[config.mk]
export PLATFORM = ihp-sg13g2
export DESIGN_NAME = decode_execute_stage
export DESIGN_NICKNAME = d
export VERILOG_FILES = /design/src/rtl/decode_execute_stage.sv
export SDC_FILE = /design/constraint.sdc
export NUM_CORES = 1
export LEC_CHECK = 0
export BUFFER_PORTS_ARGS = -buffer_cell sg13g2_buf_2
export CORE_UTILIZATION = 45
export CTS_BUF_LIST = sg13g2_buf_16
export DETAILED_ROUTE_END_ITERATION = 8
export PLACE_DENSITY = 0.83
export SLEW_MARGIN = 0
export SYNTH_ARGS = -nofsm -noshare
export SYNTH_HDL_FRONTEND = slang
export SYNTH_SLANG_ARGS = --single-unit
[constraint.sdc]
create_clock -name clk -period 1.8 [get_ports clk]
set_clock_uncertainty 0.1 [all_clocks]
set_input_delay 0.36 -clock clk [delete_from_list [all_inputs] [get_ports clk]]
set_output_delay 0.36 -clock clk [all_outputs]
set_load 0.005 [all_outputs]
[src/rtl/decode_execute_stage.sv]
// Decode/execute pipeline register with load-use bubble insertion,
// flush/stall handling and a saturating lost-cycle counter.
module decode_execute_stage #(
    parameter int WIDTH = 32,
    parameter int ADDR  = 4,
    parameter int CNT_W = 16
) (
    input  logic             clk,
    input  logic             rst,
    input  logic             Branch_D,
    input  logic             MemtoReg_D,
    input  logic             MemW_D,
    input  logic             ALUSrc_D,
    input  logic             RegW_D,
    input  logic             ALUOp_D,
    input  logic [2:0]       Opcode_D,
    input  logic             V_D,
    input  logic [2:0]       Funct_D,
    input  logic             valid_D,
    input  logic [WIDTH-1:0] RD1_D,
    input  logic [WIDTH-1:0] RD2_D,
    input  logic [WIDTH-1:0] ExtImm_D,
    input  logic [ADDR-1:0]  RA1_D,
    input  logic [ADDR-1:0]  RA2_D,
    input  logic [ADDR-1:0]  WA_D,
    input  logic             FlushE,
    input  logic             StallE,
    output logic             Branch_E,
    output logic             MemtoReg_E,
    output logic             MemW_E,
    output logic             ALUSrc_E,
    output logic             RegW_E,
    output logic             ALUOp_E,
    output logic [2:0]       Opcode_E,
    output logic             V_E,
    output logic [2:0]       Funct_E,
    output logic             valid_E,
    output logic [WIDTH-1:0] RD1_E,
    output logic [WIDTH-1:0] RD2_E,
    output logic [WIDTH-1:0] ExtImm_E,
    output logic [ADDR-1:0]  RA1_E,
    output logic [ADDR-1:0]  RA2_E,
    output logic [ADDR-1:0]  WA_E,
    output logic             StallF,
    output logic             StallD,
    output logic [CNT_W-1:0] lost_cycles
);

    typedef struct packed {
        logic             branch;
        logic             mem_to_reg;
        logic             mem_w;
        logic             alu_src;
        logic             reg_w;
        logic             alu_op;
        logic [2:0]       opcode;
        logic             v;
        logic [2:0]       funct;
        logic             valid;
        logic [WIDTH-1:0] rd1;
        logic [WIDTH-1:0] rd2;
        logic [WIDTH-1:0] ext_imm;
        logic [ADDR-1:0]  ra1;
        logic [ADDR-1:0]  ra2;
        logic [ADDR-1:0]  wa;
    } ex_bundle_t;

    ex_bundle_t d_bundle;
    ex_bundle_t ex_q;
    logic       load_use;
    logic       lose_cycle;

    // An invalid decode slot keeps its data but can never cause a side effect.
    always_comb begin
        d_bundle            = '0;
        d_bundle.opcode     = Opcode_D;
        d_bundle.v          = V_D;
        d_bundle.funct      = Funct_D;
        d_bundle.valid      = valid_D;
        d_bundle.rd1        = RD1_D;
        d_bundle.rd2        = RD2_D;
        d_bundle.ext_imm    = ExtImm_D;
        d_bundle.ra1        = RA1_D;
        d_bundle.ra2        = RA2_D;
        d_bundle.wa         = WA_D;
        if (valid_D) begin
            d_bundle.branch     = Branch_D;
            d_bundle.mem_to_reg = MemtoReg_D;
            d_bundle.mem_w      = MemW_D;
            d_bundle.alu_src    = ALUSrc_D;
            d_bundle.reg_w      = RegW_D;
            d_bundle.alu_op     = ALUOp_D;
        end
    end

    assign load_use = ex_q.valid & ex_q.mem_to_reg & ex_q.reg_w & valid_D &
                      ((ex_q.wa == RA1_D) | (ex_q.wa == RA2_D));

    assign StallF     = load_use | StallE;
    assign StallD     = load_use | StallE;
    assign lose_cycle = FlushE | StallE | load_use;

    // Flush beats stall, and stall beats the load-use bubble.
    always_ff @(posedge clk) begin
        if (!rst) begin
            ex_q <= '0;
        end else if (FlushE) begin
            ex_q <= '0;
        end else if (StallE) begin
            ex_q <= ex_q;
        end else if (load_use) begin
            ex_q <= '0;
        end else begin
            ex_q <= d_bundle;
        end
    end

    always_ff @(posedge clk) begin
        if (!rst) begin
            lost_cycles <= '0;
        end else if (lose_cycle && (lost_cycles != {CNT_W{1'b1}})) begin
            lost_cycles <= lost_cycles + CNT_W'(1);
        end
    end

    assign Branch_E   = ex_q.branch;
    assign MemtoReg_E = ex_q.mem_to_reg;
    assign MemW_E     = ex_q.mem_w;
    assign ALUSrc_E   = ex_q.alu_src;
    assign RegW_E     = ex_q.reg_w;
    assign ALUOp_E    = ex_q.alu_op;
    assign Opcode_E   = ex_q.opcode;
    assign V_E        = ex_q.v;
    assign Funct_E    = ex_q.funct;
    assign valid_E    = ex_q.valid;
    assign RD1_E      = ex_q.rd1;
    assign RD2_E      = ex_q.rd2;
    assign ExtImm_E   = ex_q.ext_imm;
    assign RA1_E      = ex_q.ra1;
    assign RA2_E      = ex_q.ra2;
    assign WA_E       = ex_q.wa;

endmodule

======== Word level (Yosys, flattened, before mapping) ========
Cells that the tools add are included.
cells by class
  add/sub/neg operators ................... 1
  multiply operators ...................... 0
  divide/modulo/power cells ............... 0
  magnitude comparators ................... 0
  eq/ne operators ......................... 3
  shift-type cells ........................ 0
  mux-type cells .......................... 2
  bitwise logic cells ..................... 9
  reduce and logical (&&, ||, !) cells .... 2
operators with widths
  cell                                           number
  two-way mux 122 bit                            1
  adder 16 x 1 -> 16 bit, second input constant  1
  inequality test 16 bit, second input constant  1
  == test 4 bit                                  2
  two-way mux 6 bit                              1
  AND 1 bit                                      4
  bitwise OR 1 bit                               4
  OR reduction 2 bit                             1
  logical AND 1 bit                              1
  inverter 1 bit                                 1
word-level totals
  bits in registers ....................... 138
  latch bits .............................. 0
  memory bits (writable) .................. 0
  memory bits (read-only) ................. 0
  input port bits ......................... 126
  output and inout port bits .............. 140
  memories kept ........................... 0

======== Longest topological paths before layout ========
Gate-level depths: netlist of run 1.
  word-level depth ........................ 6
  mapped depth ............................ 8

======== Worst setup path after synthesis of run 1 ========
OpenSTA, ideal clock, no wires.
  path kind ............................... input to output
  start ................................... in RA2_D[1]
  end ..................................... out StallF
  data arrival time ....................... 1160 ps
  required time ........................... 1340 ps
  setup slack ............................. 180 ps
  cell stages on the path ................. 8
  buffers on the path ..................... 4
  cells stage by stage .................... xnor2_1 -> nand4_1 -> a21o_1 -> buf_4 -> buf_4 -> buf_4 -> nand2_1 -> buf_1
between the ends
  word-level cells in the longest chain between the ends .. 4
RTL lines
  item                RTL line  text
  start: declaration  24        input logic [ADDR-1:0] RA2_D,
  == test 4 bit       97        ((ex_q.wa == RA1_D) | (ex_q.wa == RA2_D));
  bitwise OR 1 bit    97
  AND 1 bit           96        assign load_use = ex_q.valid & ex_q.mem_to_reg & ex_q.reg_w & valid_D &
  bitwise OR 1 bit    --
  end: declaration    44        output logic StallF,
No other way between the ends.

======== Worst setup path in the final report of run 1 ========
  start ................................... reg ex_q, in the netlist WA_E[3]
  end ..................................... out StallF
between the ends
  word-level cells in the longest chain between the ends .. 4
RTL lines
  item                      RTL line  text
  start: declaration        69        ex_bundle_t ex_q;
  start signal: assignment  110       ex_q <= ex_q;
  start signal: assignment  114       ex_q <= d_bundle;
  == test 4 bit             97
  bitwise OR 1 bit *        97
  AND 1 bit *               96
  bitwise OR 1 bit *        99        assign StallF = load_use | StallE;
Every way passes the cells marked *; elsewhere a longest branch is shown, timed or not.

==> flow_summary_export.csv, run 1 <==
group,metric,value,unit
drt,vias_per_cell,5.23,
sta,report.final.slew_viol_count,0,
flow_run,timing.max_cap.violations,0,
global_routing,grt-busiest-layer,"Metal2",
floorplanning,placement_rows,42,
sta,final_clock_period_utilization_by_the_worst_path,93.5,%
sta,setup-violations-final,0,
critical_path,critPathLaunchType,"flop",
cts,clkSlewWorstSetupHoldPaths,0.02,ns
critical_path,worst_r2r_startpoint,"WA_E[3]$_SDFFE_PP0N_",
synthesis,yosys.area.top_type,"sg13g2_dfrbpq_1",
floorplanning,die_y,199,µm
sta,report.final.hold_viol_count,0,
global_routing,global_route.usage.metal4,0.191,%
drt,first_pass_iters,5,
synthesis,syn_inst,690,
synthesis,synth_area_per_cell,17.4,µm²
floorplanning,design.portCount,266,
critical_path,max_stage_delay,0.21,ns
critical_path,maximum_fanout_count_along_the_critical_path,4,
min_path,hp-class,"input pin to flop",
cts,cts_sinks,138,
synthesis,complex_gate_fraction_of_the_synthesized_area,14.0,%
synthesis,synth_mux_area_share,1.66,%
global_routing,grt-ovfl-total,0,
final_layout,areaGrowthSynthToFinish,49.0,%
floorplanning,core_area,25900,µm²
floorplanning,floorplan.die.width,199,µm
synthesis,xor_xnor_fraction_of_synth_area,0.966,%
sta,totalNegativeSetupSlack,0,ns
pwr,power.leakage,639,nW
synthesis,synth_largest_type_area_fraction,56.2,%
critical_path,timing_worst_setup_path_type,"flop to output pin",
cts,clkLatencyLatePin,0.28,ns
cts,htree_num_levels,5,
pwr,vdd_ir_max,31.8,mV
critical_path,reg2reg_to,"RD2_E[21]$_SDFFE_PP0N_",
placed_design,post_dp_cell_area,15600,µm²
cts,cts_tree,"done",
sta,finalWorstPathRequiredPeriod,1.68,ns
critical_path,rrSetupSlack,0.19,ns
drt,wire_per_inst,24.2,µm
pwr,powerDensity,560,nW/µm²
synthesis,synth.cell_area,12000,µm²
global_routing,groute.layer.metal3.usage,14.1,%
outcome,failed_checks,"max-fanout violations",
synthesis,yosys_register_bits,138,
drt,routed-via-count,6271,
critical_path,worstRegToRegCells,9,
sta,clock.fmax,594,MHz
critical_path,critPathCapture,"StallF",
synthesis,yosys_warnings,1,
critical_path,crit_start,"WA_E[3]$_SDFFE_PP0N_",
critical_path,crit_slowest_cell,"sg13g2_dfrbpq_2",
final_layout,antennaDiodeCount,0,
placed_design,globalplace.congestion,0.563,
final_layout,finalNetCount,1316,
cts,root_buffer,"sg13g2_buf_16",
critical_path,cp.required,1.34,ns
drt,route.final.wire_length,29000,µm
global_routing,global_route_wire_length_before_repair,43500,µm
cts,cts_inserted_buffers,49,
sta,drv_fanout,1,
sta,slew_headroom,87.1,%
sta,rsz0062_at_grt,"false",
synthesis,netlist_top_cells_area,"sg13g2_dfrbpq_1 56%, sg13g2_a22oi_1 11%, sg13g2_nor2b_1 8.7%, sg13g2_nor2_1 7.8%, sg13g2_buf_1 3.0%",
floorplanning,initial_core_utilization,46.4,%
final_layout,post_route_cells_drive_above_1_share,28.1,%
critical_path,cp.arrival,1.22,ns
synthesis,synth-simple-area-share,21.1,%
global_routing,globalRoutemetal2Util,25.3,%
drt,first_iter_violations,300,
placed_design,port-buffer-count,265,
floorplanning,die-area,39400,µm²
floorplanning,n_tap_cell,0,
synthesis,synth_comb_area_leader,"simple AND/OR/NAND/NOR gates",
drt,drt.antenna.violating_nets,0,
synthesis,synth_cell_types,26,
placed_design,place_hpwl,23300,µm
critical_path,critical_path.cell_chain,"xnor2_1 > nand4_1 > a21o_2 > nand2_1 > buf_2",
global_routing,pin_count_of_the_biggest_net_entering_global_routing,17,
global_routing,antenna_violations_before_repair,0,
cts,clockBufferDepth,3,
critical_path,endpoint_kind,"output pin",
placed_design,dp.cells,1136,
final_layout,fin_cells,1198,
final_layout,final_util,69.2,%
drt,post-route-drc-count,0,
final_layout,finished_layout_cell_area,17900,µm²
outcome,run_status,"finished, violations left",
sta,max_slew.worst_pin.slew,0.325,ns
synthesis,seq_area_frac_synth,56.2,%
cts,hold_buffer_count_at_cts,0,
global_routing,grtUsageTotal,9.60,%
global_routing,first_global_vias,6475,
## what timing repair did
action / CTS / global route
pin swaps: 2 / 3
setup buffers: 0 / 3
setup endpoints to repair: 2 / 2
gates resized for setup: 1 / 1
## cell usage after synthesis
cell type / n
sg13g2_dfrbpq_1: 138
sg13g2_nor2_1: 129
sg13g2_a22oi_1: 117
sg13g2_nor2b_1: 115
sg13g2_buf_1: 49
sg13g2_a21oi_1: 20
sg13g2_and2_1: 15
sg13g2_buf_4: 15
sg13g2_nand4_1: 14
sg13g2_nand2_1: 12
sg13g2_mux2_1: 11
sg13g2_o21ai_1: 10
sg13g2_xnor2_1: 8
sg13g2_inv_1: 7
sg13g2_and4_1: 5
sg13g2_a21oi_2: 4
sg13g2_a221oi_1: 4
sg13g2_nand3_1: 4
sg13g2_or3_1: 3
sg13g2_a21o_1: 2
sg13g2_buf_16: 2
sg13g2_buf_2: 2
sg13g2_and3_1: 1
sg13g2_nand2b_1: 1
sg13g2_nor3_2: 1
sg13g2_tiehi: 1
## worst max-delay path: cells and delay by family (launching register included)
kind            cells  cell delay [ns]
compound gates      1             0.19
xor+xnor            1             0.15
buf+inv             1             0.10
simple gates        2             0.29
flops               1             0.21
## layout by cell type (no fill, tap or decap), drive strengths merged, types with 4 or more instances in the layout
master  Yosys  layout
and2       15      15
nor2      129     129
inv         7      17
xnor2       8       8
and4        5       5
nand4      14      14
mux2       11      11
nor2b     115     115
a21oi      24      24
dfrbpq    138     138
tiehi       1     138
nand3       4       4
o21ai      10      10
a221oi      4       4
nand2      12      12
buf        68     429
a22oi     117     117
## report_power, final
group,switching [mW],internal (mW)
registers,0.0339,4.26
clock network,1.31,3.95
logic,0.243,0.242
## per-stage QoR
step           hold WS, ns  power (mW)  setup WS [ns]
3_5_place_dp         0.198        4.80         0.0653
3_3_place_gp         0.192        4.79         0.0713
2_1_floorplan        0.186        4.57          0.180
4_1_cts              0.147        10.1        0.00711
6_report             0.174        10.0          0.118
5_1_grt              0.161        10.3         0.0191
## final cells by class
cell class | instances | area, µm²
fill | 1233 | 7980
sequential | 138 | 6760
multi-input combinational | 476 | 4550
timing repair buffer | 380 | 3300
clock buffer | 49 | 2220
tie | 138 | 1000
clock inverter | 10 | 54.4
inverter | 7 | 38.1
## worst min-delay path by stage
| stage | startpoint | to | slack, ns | cells past startpoint |
|---|---|---|---|---|
| after floorplan | ALUOp_E$_SDFFE_PP0N_ | ALUOp_E$_SDFFE_PP0N_ | 0.19 | 2 |
| after global placement | Branch_E$_SDFFE_PP0N_ | Branch_E$_SDFFE_PP0N_ | 0.19 | 2 |
| after detailed placement | MemW_E$_SDFFE_PP0N_ | MemW_E$_SDFFE_PP0N_ | 0.20 | 2 |
| after CTS | RegW_D | RegW_E$_SDFFE_PP0N_ | 0.15 | 3 |
| after global routing | MemtoReg_D | MemtoReg_E$_SDFFE_PP0N_ | 0.16 | 3 |
| final | RegW_D | RegW_E$_SDFFE_PP0N_ | 0.17 | 3 |
## cells by family after synthesis
logic type | Yosys count
muxes | 11
xor gates and xnor gates | 8
and+or+nand+nor | 300
DFF | 138
buffers and inverters | 75
other | 1
AOI/OAI and AO/OA | 157
## metal layers
layer	vias up	wire, µm	share of wire [%]
Metal1	3375	-	-
Metal2	2774	16300	56
Metal3	122	11800	41
Metal4	0	956	3.3
Metal5	-	0	0
## flip-flops by register name, summed over array words and instances, names as in the netlist, 3 cells and up
register / cells
ExtImm_E: 32
RD1_E: 32
RD2_E: 32
lost_cycles: 16
RA1_E: 4
RA2_E: 4
WA_E: 4
Funct_E: 3
Opcode_E: 3
(Power assumes the default switching activity.)
==> run 2, diff against run 1 <==
--- a/config.mk
+++ b/config.mk
@@ -10,6 +10,7 @@
 export CTS_BUF_LIST = sg13g2_buf_16
 export DETAILED_ROUTE_END_ITERATION = 8
 export PLACE_DENSITY = 0.83
+export RECOVER_POWER = 25
 export SLEW_MARGIN = 0
 export SYNTH_ARGS = -nofsm -noshare
 export SYNTH_HDL_FRONTEND = slang
==> constraint.sdc (replaced) <==
create_clock -name clk -period 2.18 [get_ports clk]
set_clock_uncertainty 0.1 [all_clocks]
set_input_delay 0.436 -clock clk [delete_from_list [all_inputs] [get_ports clk]]
set_output_delay 0.436 -clock clk [all_outputs]
set_load 0.005 [all_outputs]
==> flow_summary_export.csv, run 2 (synthesis gave the netlist of run 1 again) <==
group,metric,value,unit
outcome,run_status,"finished, violations left",
outcome,failed_checks,"max-fanout violations",
pwr,powerDensity,471,nW/µm²
final_layout,finished_layout_cell_area,17600,µm²
pwr,share_comb_of_total_power,4.7,%
critical_path,critPathLaunchType,"flop",
flow_run,timing.max_cap.violations,0,
final_layout,post_route_cells_drive_above_1_share,21.4,%
sta,setup_ws,0.254,ns
cts,clockBufferDepth,3,
sta,report.final.slew_viol_count,0,
critical_path,reg2reg_to,"RD1_E[18]$_SDFFE_PP0N_",
min_path,hp-class,"flop to flop",
drt,wirelength_metal2,16800,µm
final_layout,most-common-layout-cells,"196 x sg13g2_buf_2, 164 x sg13g2_buf_1, 138 x sg13g2_dfrbpq_1, 138 x sg13g2_tiehi, 129 x sg13g2_nor2_1",
sta,rsz0062_at_grt,"false",
pwr,seq_power_share,42.8,%
drt,first_iter_violations,408,
cts,cts_tree,"done",
final_layout,antennaDiodeCount,0,
cts,root_buffer,"sg13g2_buf_16",
floorplanning,floorplan.die.width,199,µm
cts,htree_num_levels,5,
drt,first_pass_iters,4,
critical_path,cp.arrival,1.39,ns
sta,hold_slack,0.205,ns
cts,cts_inserted_buffers,49,
drt,wire_per_inst,25.0,µm
sta,finalWorstPathRequiredPeriod,1.93,ns
min_path,min_from,"MemW_E$_SDFFE_PP0N_",
drt,vias_per_cell,5.37,
floorplanning,core_area,25900,µm²
pwr,clkPwrFrac,52.5,%
critical_path,worst_r2r_startpoint,"WA_E[3]$_SDFFE_PP0N_",
pwr,p_sw_share,15.9,%
critical_path,worstRegToRegCells,9,
floorplanning,die-area,39400,µm²
drt,drt.antenna.violating_nets,0,
global_routing,global_route_wire_length_before_repair,44000,µm
placed_design,pre_cts_slack,0.191,ns
cts,hold_buffer_count_at_cts,0,
placed_design,port-buffer-count,265,
final_layout,areaGrowthSynthToFinish,46.4,%
placed_design,globalplace.congestion,0.559,
pwr,post-layout-total-power,8.29,mW
sta,final_clock_period_utilization_by_the_worst_path,88.4,%
critical_path,rrSetupSlack,0.35,ns
global_routing,grt-ovfl-total,0,
sta,totalNegativeSetupSlack,0,ns
cts,post_cts.repair.setup_buffers,0,
final_layout,area_occupied_by_registers,6760,µm²
final_layout,final_common_cell,"sg13g2_buf_2",
cts,cts_sinks,138,
global_routing,pin_count_of_the_biggest_net_entering_global_routing,17,
floorplanning,n_tap_cell,0,
pwr,cell_internal_pwr,6.97,mW
min_path,min_delay_worst_endpoint,"MemW_E$_SDFFE_PP0N_",
floorplanning,placement_rows,42,
min_path,worstHoldPathCells,2,
critical_path,cp.required,1.64,ns
sta,max_slew.worst_pin.slew,0.351,ns
placed_design,post_dp_cell_area,15500,µm²
cts,clkSlewWorstSetupHoldPaths,0.02,ns
global_routing,antenna_violations_before_repair,0,
cts,cts_resized,0,
sta,report.final.hold_viol_count,0,
placed_design,place_hpwl,23200,µm
final_layout,area_of_the_multi_input_gates,4540,µm²
sta,clock.fmax,519,MHz
drt,route.final.wire_length,29500,µm
floorplanning,initial_core_utilization,46.4,%
final_layout,finalNetCount,1298,
drt,metal3_length,11800,µm
global_routing,grtUsageTotal,9.73,%
pwr,vdd_ir_max,8.74,mV
drt,post-route-drc-count,0,
sta,drv_fanout,1,
critical_path,endpoint_kind,"output pin",
final_layout,n_fill_cell,1287,
pwr,net-switching-power,1.32,mW
floorplanning,design.portCount,266,
drt,routed-via-count,6341,
sta,slew_headroom,86.0,%
pwr,power.leakage,643,nW
sta,setup-violations-final,0,
cts,clkLatencyLatePin,0.28,ns
floorplanning,die_y,199,µm
critical_path,timing_worst_setup_path_type,"flop to output pin",
drt,detailroute.wirelength.metal4,918,µm
global_routing,first_global_vias,6370,
critical_path,maximum_fanout_count_along_the_critical_path,4,
## run 2: cell count changes in the layout (fill, tap and decap cells not counted)
| cell | before | now |
|---|---|---|
| sg13g2_a21o_1 | 1 | 2 |
| sg13g2_a21o_2 | 1 | 0 |
| sg13g2_buf_1 | 99 | 164 |
| sg13g2_buf_2 | 276 | 196 |
| sg13g2_buf_4 | 4 | 2 |
| sg13g2_buf_8 | 1 | 0 |
| sg13g2_dfrbpq_1 | 137 | 138 |
| sg13g2_dfrbpq_2 | 1 | 0 |
## run 2: worst max path at each step
| stage | slack (ns) | to | from | depth (start not counted) |
|---|---|---|---|---|
| 2_1_floorplan | 0.41 | StallF | RA2_D[1] | 8 |
| 3_3_place_gp | 0.24 | RD1_E[13]$_SDFFE_PP0N_ | RA2_D[3] | 10 |
| 3_5_place_dp | 0.19 | RD1_E[16]$_SDFFE_PP0N_ | RA2_D[3] | 10 |
| 4_1_cts | 0.24 | StallF | WA_E[3]$_SDFFE_PP0N_ | 5 |
| 5_1_grt | 0.15 | StallD | WA_E[3]$_SDFFE_PP0N_ | 5 |
| 6_report | 0.25 | StallF | WA_E[3]$_SDFFE_PP0N_ | 5 |
## run 2: area by class of cell
| type | count | share of cell area, % |
|---|---|---|
| Sequential cell | 138 | 38.4 |
| Multi-Input combinational cell | 476 | 25.8 |
| Timing Repair Buffer | 362 | 17.0 |
| Clock buffer | 49 | 12.6 |
| Tie cell | 138 | 5.68 |
| Clock inverter | 10 | 0.309 |
| Inverter | 7 | 0.216 |
## run 2: per-stage QoR
stage | util (%) | cells
CTS | 68.5 | 1180
finish | 68.0 | 1180
detailed placement | 59.7 | 1121
floorplan | - | 827
global route | 68.0 | 1180
global placement | 59.6 | 1119
## run 2: critical path, stage by stage, from the launching register on
cell and delay (ns):
sg13g2_dfrbpq_1 0.22, sg13g2_xnor2_1 0.20, sg13g2_nand4_1 0.29, sg13g2_a21o_1 0.20, sg13g2_nand2_1 0.09, sg13g2_buf_2 0.10
## run 2: power groups by stage
stage                     Combinational (mW)  Sequential [mW]  Clock, mW
after global placement                 0.382             3.57          0
after floorplan                        0.205             3.57          0
after global routing                   0.434             3.55       4.51
final                                  0.392             3.55       4.35
after CTS                              0.394             3.55       4.40
after detailed placement               0.389             3.57          0
## run 2: routing by layer
layer / share of wire (%) / vias up / global-route usage (%)
Metal5: 0 / - / 0
Metal4: 3.1 / 0 / 0.123
Metal1: - / 3343 / -
Metal2: 57 / 2863 / 26.4
Metal3: 40 / 135 / 13.8
==> run 3, diff against run 2 <==
--- a/config.mk
+++ b/config.mk
@@ -10,7 +10,6 @@
 export CTS_BUF_LIST = sg13g2_buf_16
 export DETAILED_ROUTE_END_ITERATION = 8
 export PLACE_DENSITY = 0.83
-export RECOVER_POWER = 25
 export SLEW_MARGIN = 0
 export SYNTH_ARGS = -nofsm -noshare
 export SYNTH_HDL_FRONTEND = slang
==> flow_summary_export.csv, run 3 (synthesis gave the netlist of run 1 again) <==
group,metric,value,unit
floorplanning,initial_core_utilization,46.4,%
drt,drt.antenna.violating_nets,0,
cts,cts_inserted_buffers,49,
sta,clock.fmax,523,MHz
placed_design,globalplace.congestion,0.559,
pwr,post-layout-total-power,8.30,mW
sta,report.final.slew_viol_count,0,
drt,wire_per_inst,25.1,µm
sta,slew_headroom,86.0,%
drt,metal3_length,11900,µm
pwr,cell_internal_pwr,6.98,mW
outcome,run_status,"finished, violations left",
pwr,p_sw_share,15.9,%
sta,report.final.hold_viol_count,0,
pwr,clkPwrFrac,52.4,%
cts,clkLatencyLatePin,0.28,ns
flow_run,timing.max_cap.violations,0,
sta,totalNegativeSetupSlack,0,ns
global_routing,first_global_vias,6370,
outcome,failed_checks,"max-fanout violations",
drt,first_iter_violations,457,
global_routing,grt-ovfl-total,0,
pwr,share_comb_of_total_power,4.8,%
placed_design,post_dp_cell_area,15500,µm²
floorplanning,n_tap_cell,0,
cts,post_cts.repair.setup_buffers,0,
pwr,vdd_ir_max,8.72,mV
floorplanning,design.portCount,266,
final_layout,areaGrowthSynthToFinish,47.5,%
final_layout,finished_layout_cell_area,17700,µm²
final_layout,final_common_cell,"sg13g2_buf_2",
placed_design,port-buffer-count,265,
placed_design,place_hpwl,23200,µm
sta,final_clock_period_utilization_by_the_worst_path,87.7,%
critical_path,cp.required,1.64,ns
critical_path,critPathLaunchType,"flop",
floorplanning,die-area,39400,µm²
critical_path,endpoint_kind,"output pin",
sta,rsz0062_at_grt,"false",
cts,clkSlewWorstSetupHoldPaths,0.02,ns
cts,cts_resized,0,
final_layout,post_route_cells_drive_above_1_share,27.2,%
cts,clockBufferDepth,3,
floorplanning,floorplan.die.width,199,µm
sta,finalWorstPathRequiredPeriod,1.91,ns
final_layout,finalNetCount,1298,
sta,max_slew.worst_pin.slew,0.352,ns
critical_path,cp.arrival,1.38,ns
final_layout,antennaDiodeCount,0,
drt,wirelength_metal2,16700,µm
cts,htree_num_levels,5,
min_path,hp-class,"flop to flop",
cts,cts_sinks,138,
floorplanning,core_area,25900,µm²
cts,cts_tree,"done",
drt,routed-via-count,6354,
critical_path,maximum_fanout_count_along_the_critical_path,4,
final_layout,n_fill_cell,1242,
sta,setup-violations-final,0,
critical_path,timing_worst_setup_path_type,"flop to output pin",
floorplanning,die_y,199,µm
drt,vias_per_cell,5.38,
sta,drv_fanout,1,
global_routing,antenna_violations_before_repair,0,
cts,root_buffer,"sg13g2_buf_16",
global_routing,grtUsageTotal,9.73,%
drt,post-route-drc-count,0,
floorplanning,placement_rows,42,
pwr,seq_power_share,42.8,%
global_routing,global_route_wire_length_before_repair,44000,µm
final_layout,most-common-layout-cells,"265 x sg13g2_buf_2, 138 x sg13g2_dfrbpq_1, 138 x sg13g2_tiehi, 129 x sg13g2_nor2_1, 117 x sg13g2_a22oi_1",
global_routing,pin_count_of_the_biggest_net_entering_global_routing,17,
pwr,power.leakage,648,nW
pwr,net-switching-power,1.32,mW
drt,route.final.wire_length,29600,µm
cts,hold_buffer_count_at_cts,0,
drt,detailroute.wirelength.metal4,1040,µm
drt,first_pass_iters,4,
pwr,powerDensity,468,nW/µm²
run 3: changes by cell type in the layout (fill, tap and decap cells not counted):
cell / previous run / this run
sg13g2_buf_2: 196 / 265
sg13g2_buf_1: 164 / 95
run 3: metal layers:
layer | share of wire, % | global-route usage, % | vias up
Metal1 | - | - | 3345
Metal2 | 56 | 26.4 | 2847
Metal3 | 40 | 13.8 | 162
Metal4 | 3.5 | 0.123 | 0
Metal5 | 0 | 0 | -
run 3: final cells by class:
class / count / area (µm²) / share of cell area, %
clock buffers: 49 / 2220 / 12.5
clock inverters: 10 / 54.4 / 0.307
inverters: 7 / 38.1 / 0.215
repair buffers: 362 / 3120 / 17.6
multi-input cells: 476 / 4540 / 25.6
tie cells: 138 / 1000 / 5.64
flip-flops and latches: 138 / 6760 / 38.1
run 3: stage by stage:
| stage | instances | setup WS [ns] | hold WS [ns] | util, % |
|---|---|---|---|---|
| after floorplan | 827 | 0.408 | 0.186 | - |
| after detailed placement | 1121 | 0.191 | 0.201 | 59.7 |
| final | 1180 | 0.268 | 0.206 | 68.5 |
| after global placement | 1119 | 0.237 | 0.190 | 59.6 |
| after CTS | 1180 | 0.244 | 0.208 | 68.5 |
| after global routing | 1180 | 0.147 | 0.226 | 68.5 |
run 3: worst max-delay path: stages (launching register included):
cell             delay (ns)
sg13g2_dfrbpq_1        0.22
sg13g2_xnor2_1         0.19
sg13g2_nand4_1         0.29
sg13g2_a21o_1          0.20
sg13g2_nand2_1         0.09
sg13g2_buf_2           0.10
run 3: path summary, 6_finish.rpt:
path / start / endpoint / slack [ns] / cells after the start
hold / removal: ALUSrc_E$_SDFFE_PP0N_ / ALUSrc_E$_SDFFE_PP0N_ / 0.21 / 2
setup / recovery: WA_E[3]$_SDFFE_PP0N_ / StallF / 0.27 / 5
hold reg to reg: ALUSrc_E$_SDFFE_PP0N_ / ALUSrc_E$_SDFFE_PP0N_ / 0.21 / 2
setup reg to reg: WA_E[3]$_SDFFE_PP0N_ / RD1_E[18]$_SDFFE_PP0N_ / 0.37 / 9
run 3: power groups by stage:
stage	clock network, mW	registers, mW	logic [mW]
6_report	4.35	3.55	0.400
5_1_grt	4.51	3.55	0.441
4_1_cts	4.40	3.55	0.394
3_5_place_dp	0	3.57	0.389
3_3_place_gp	0	3.57	0.382
2_1_floorplan	0	3.57	0.205
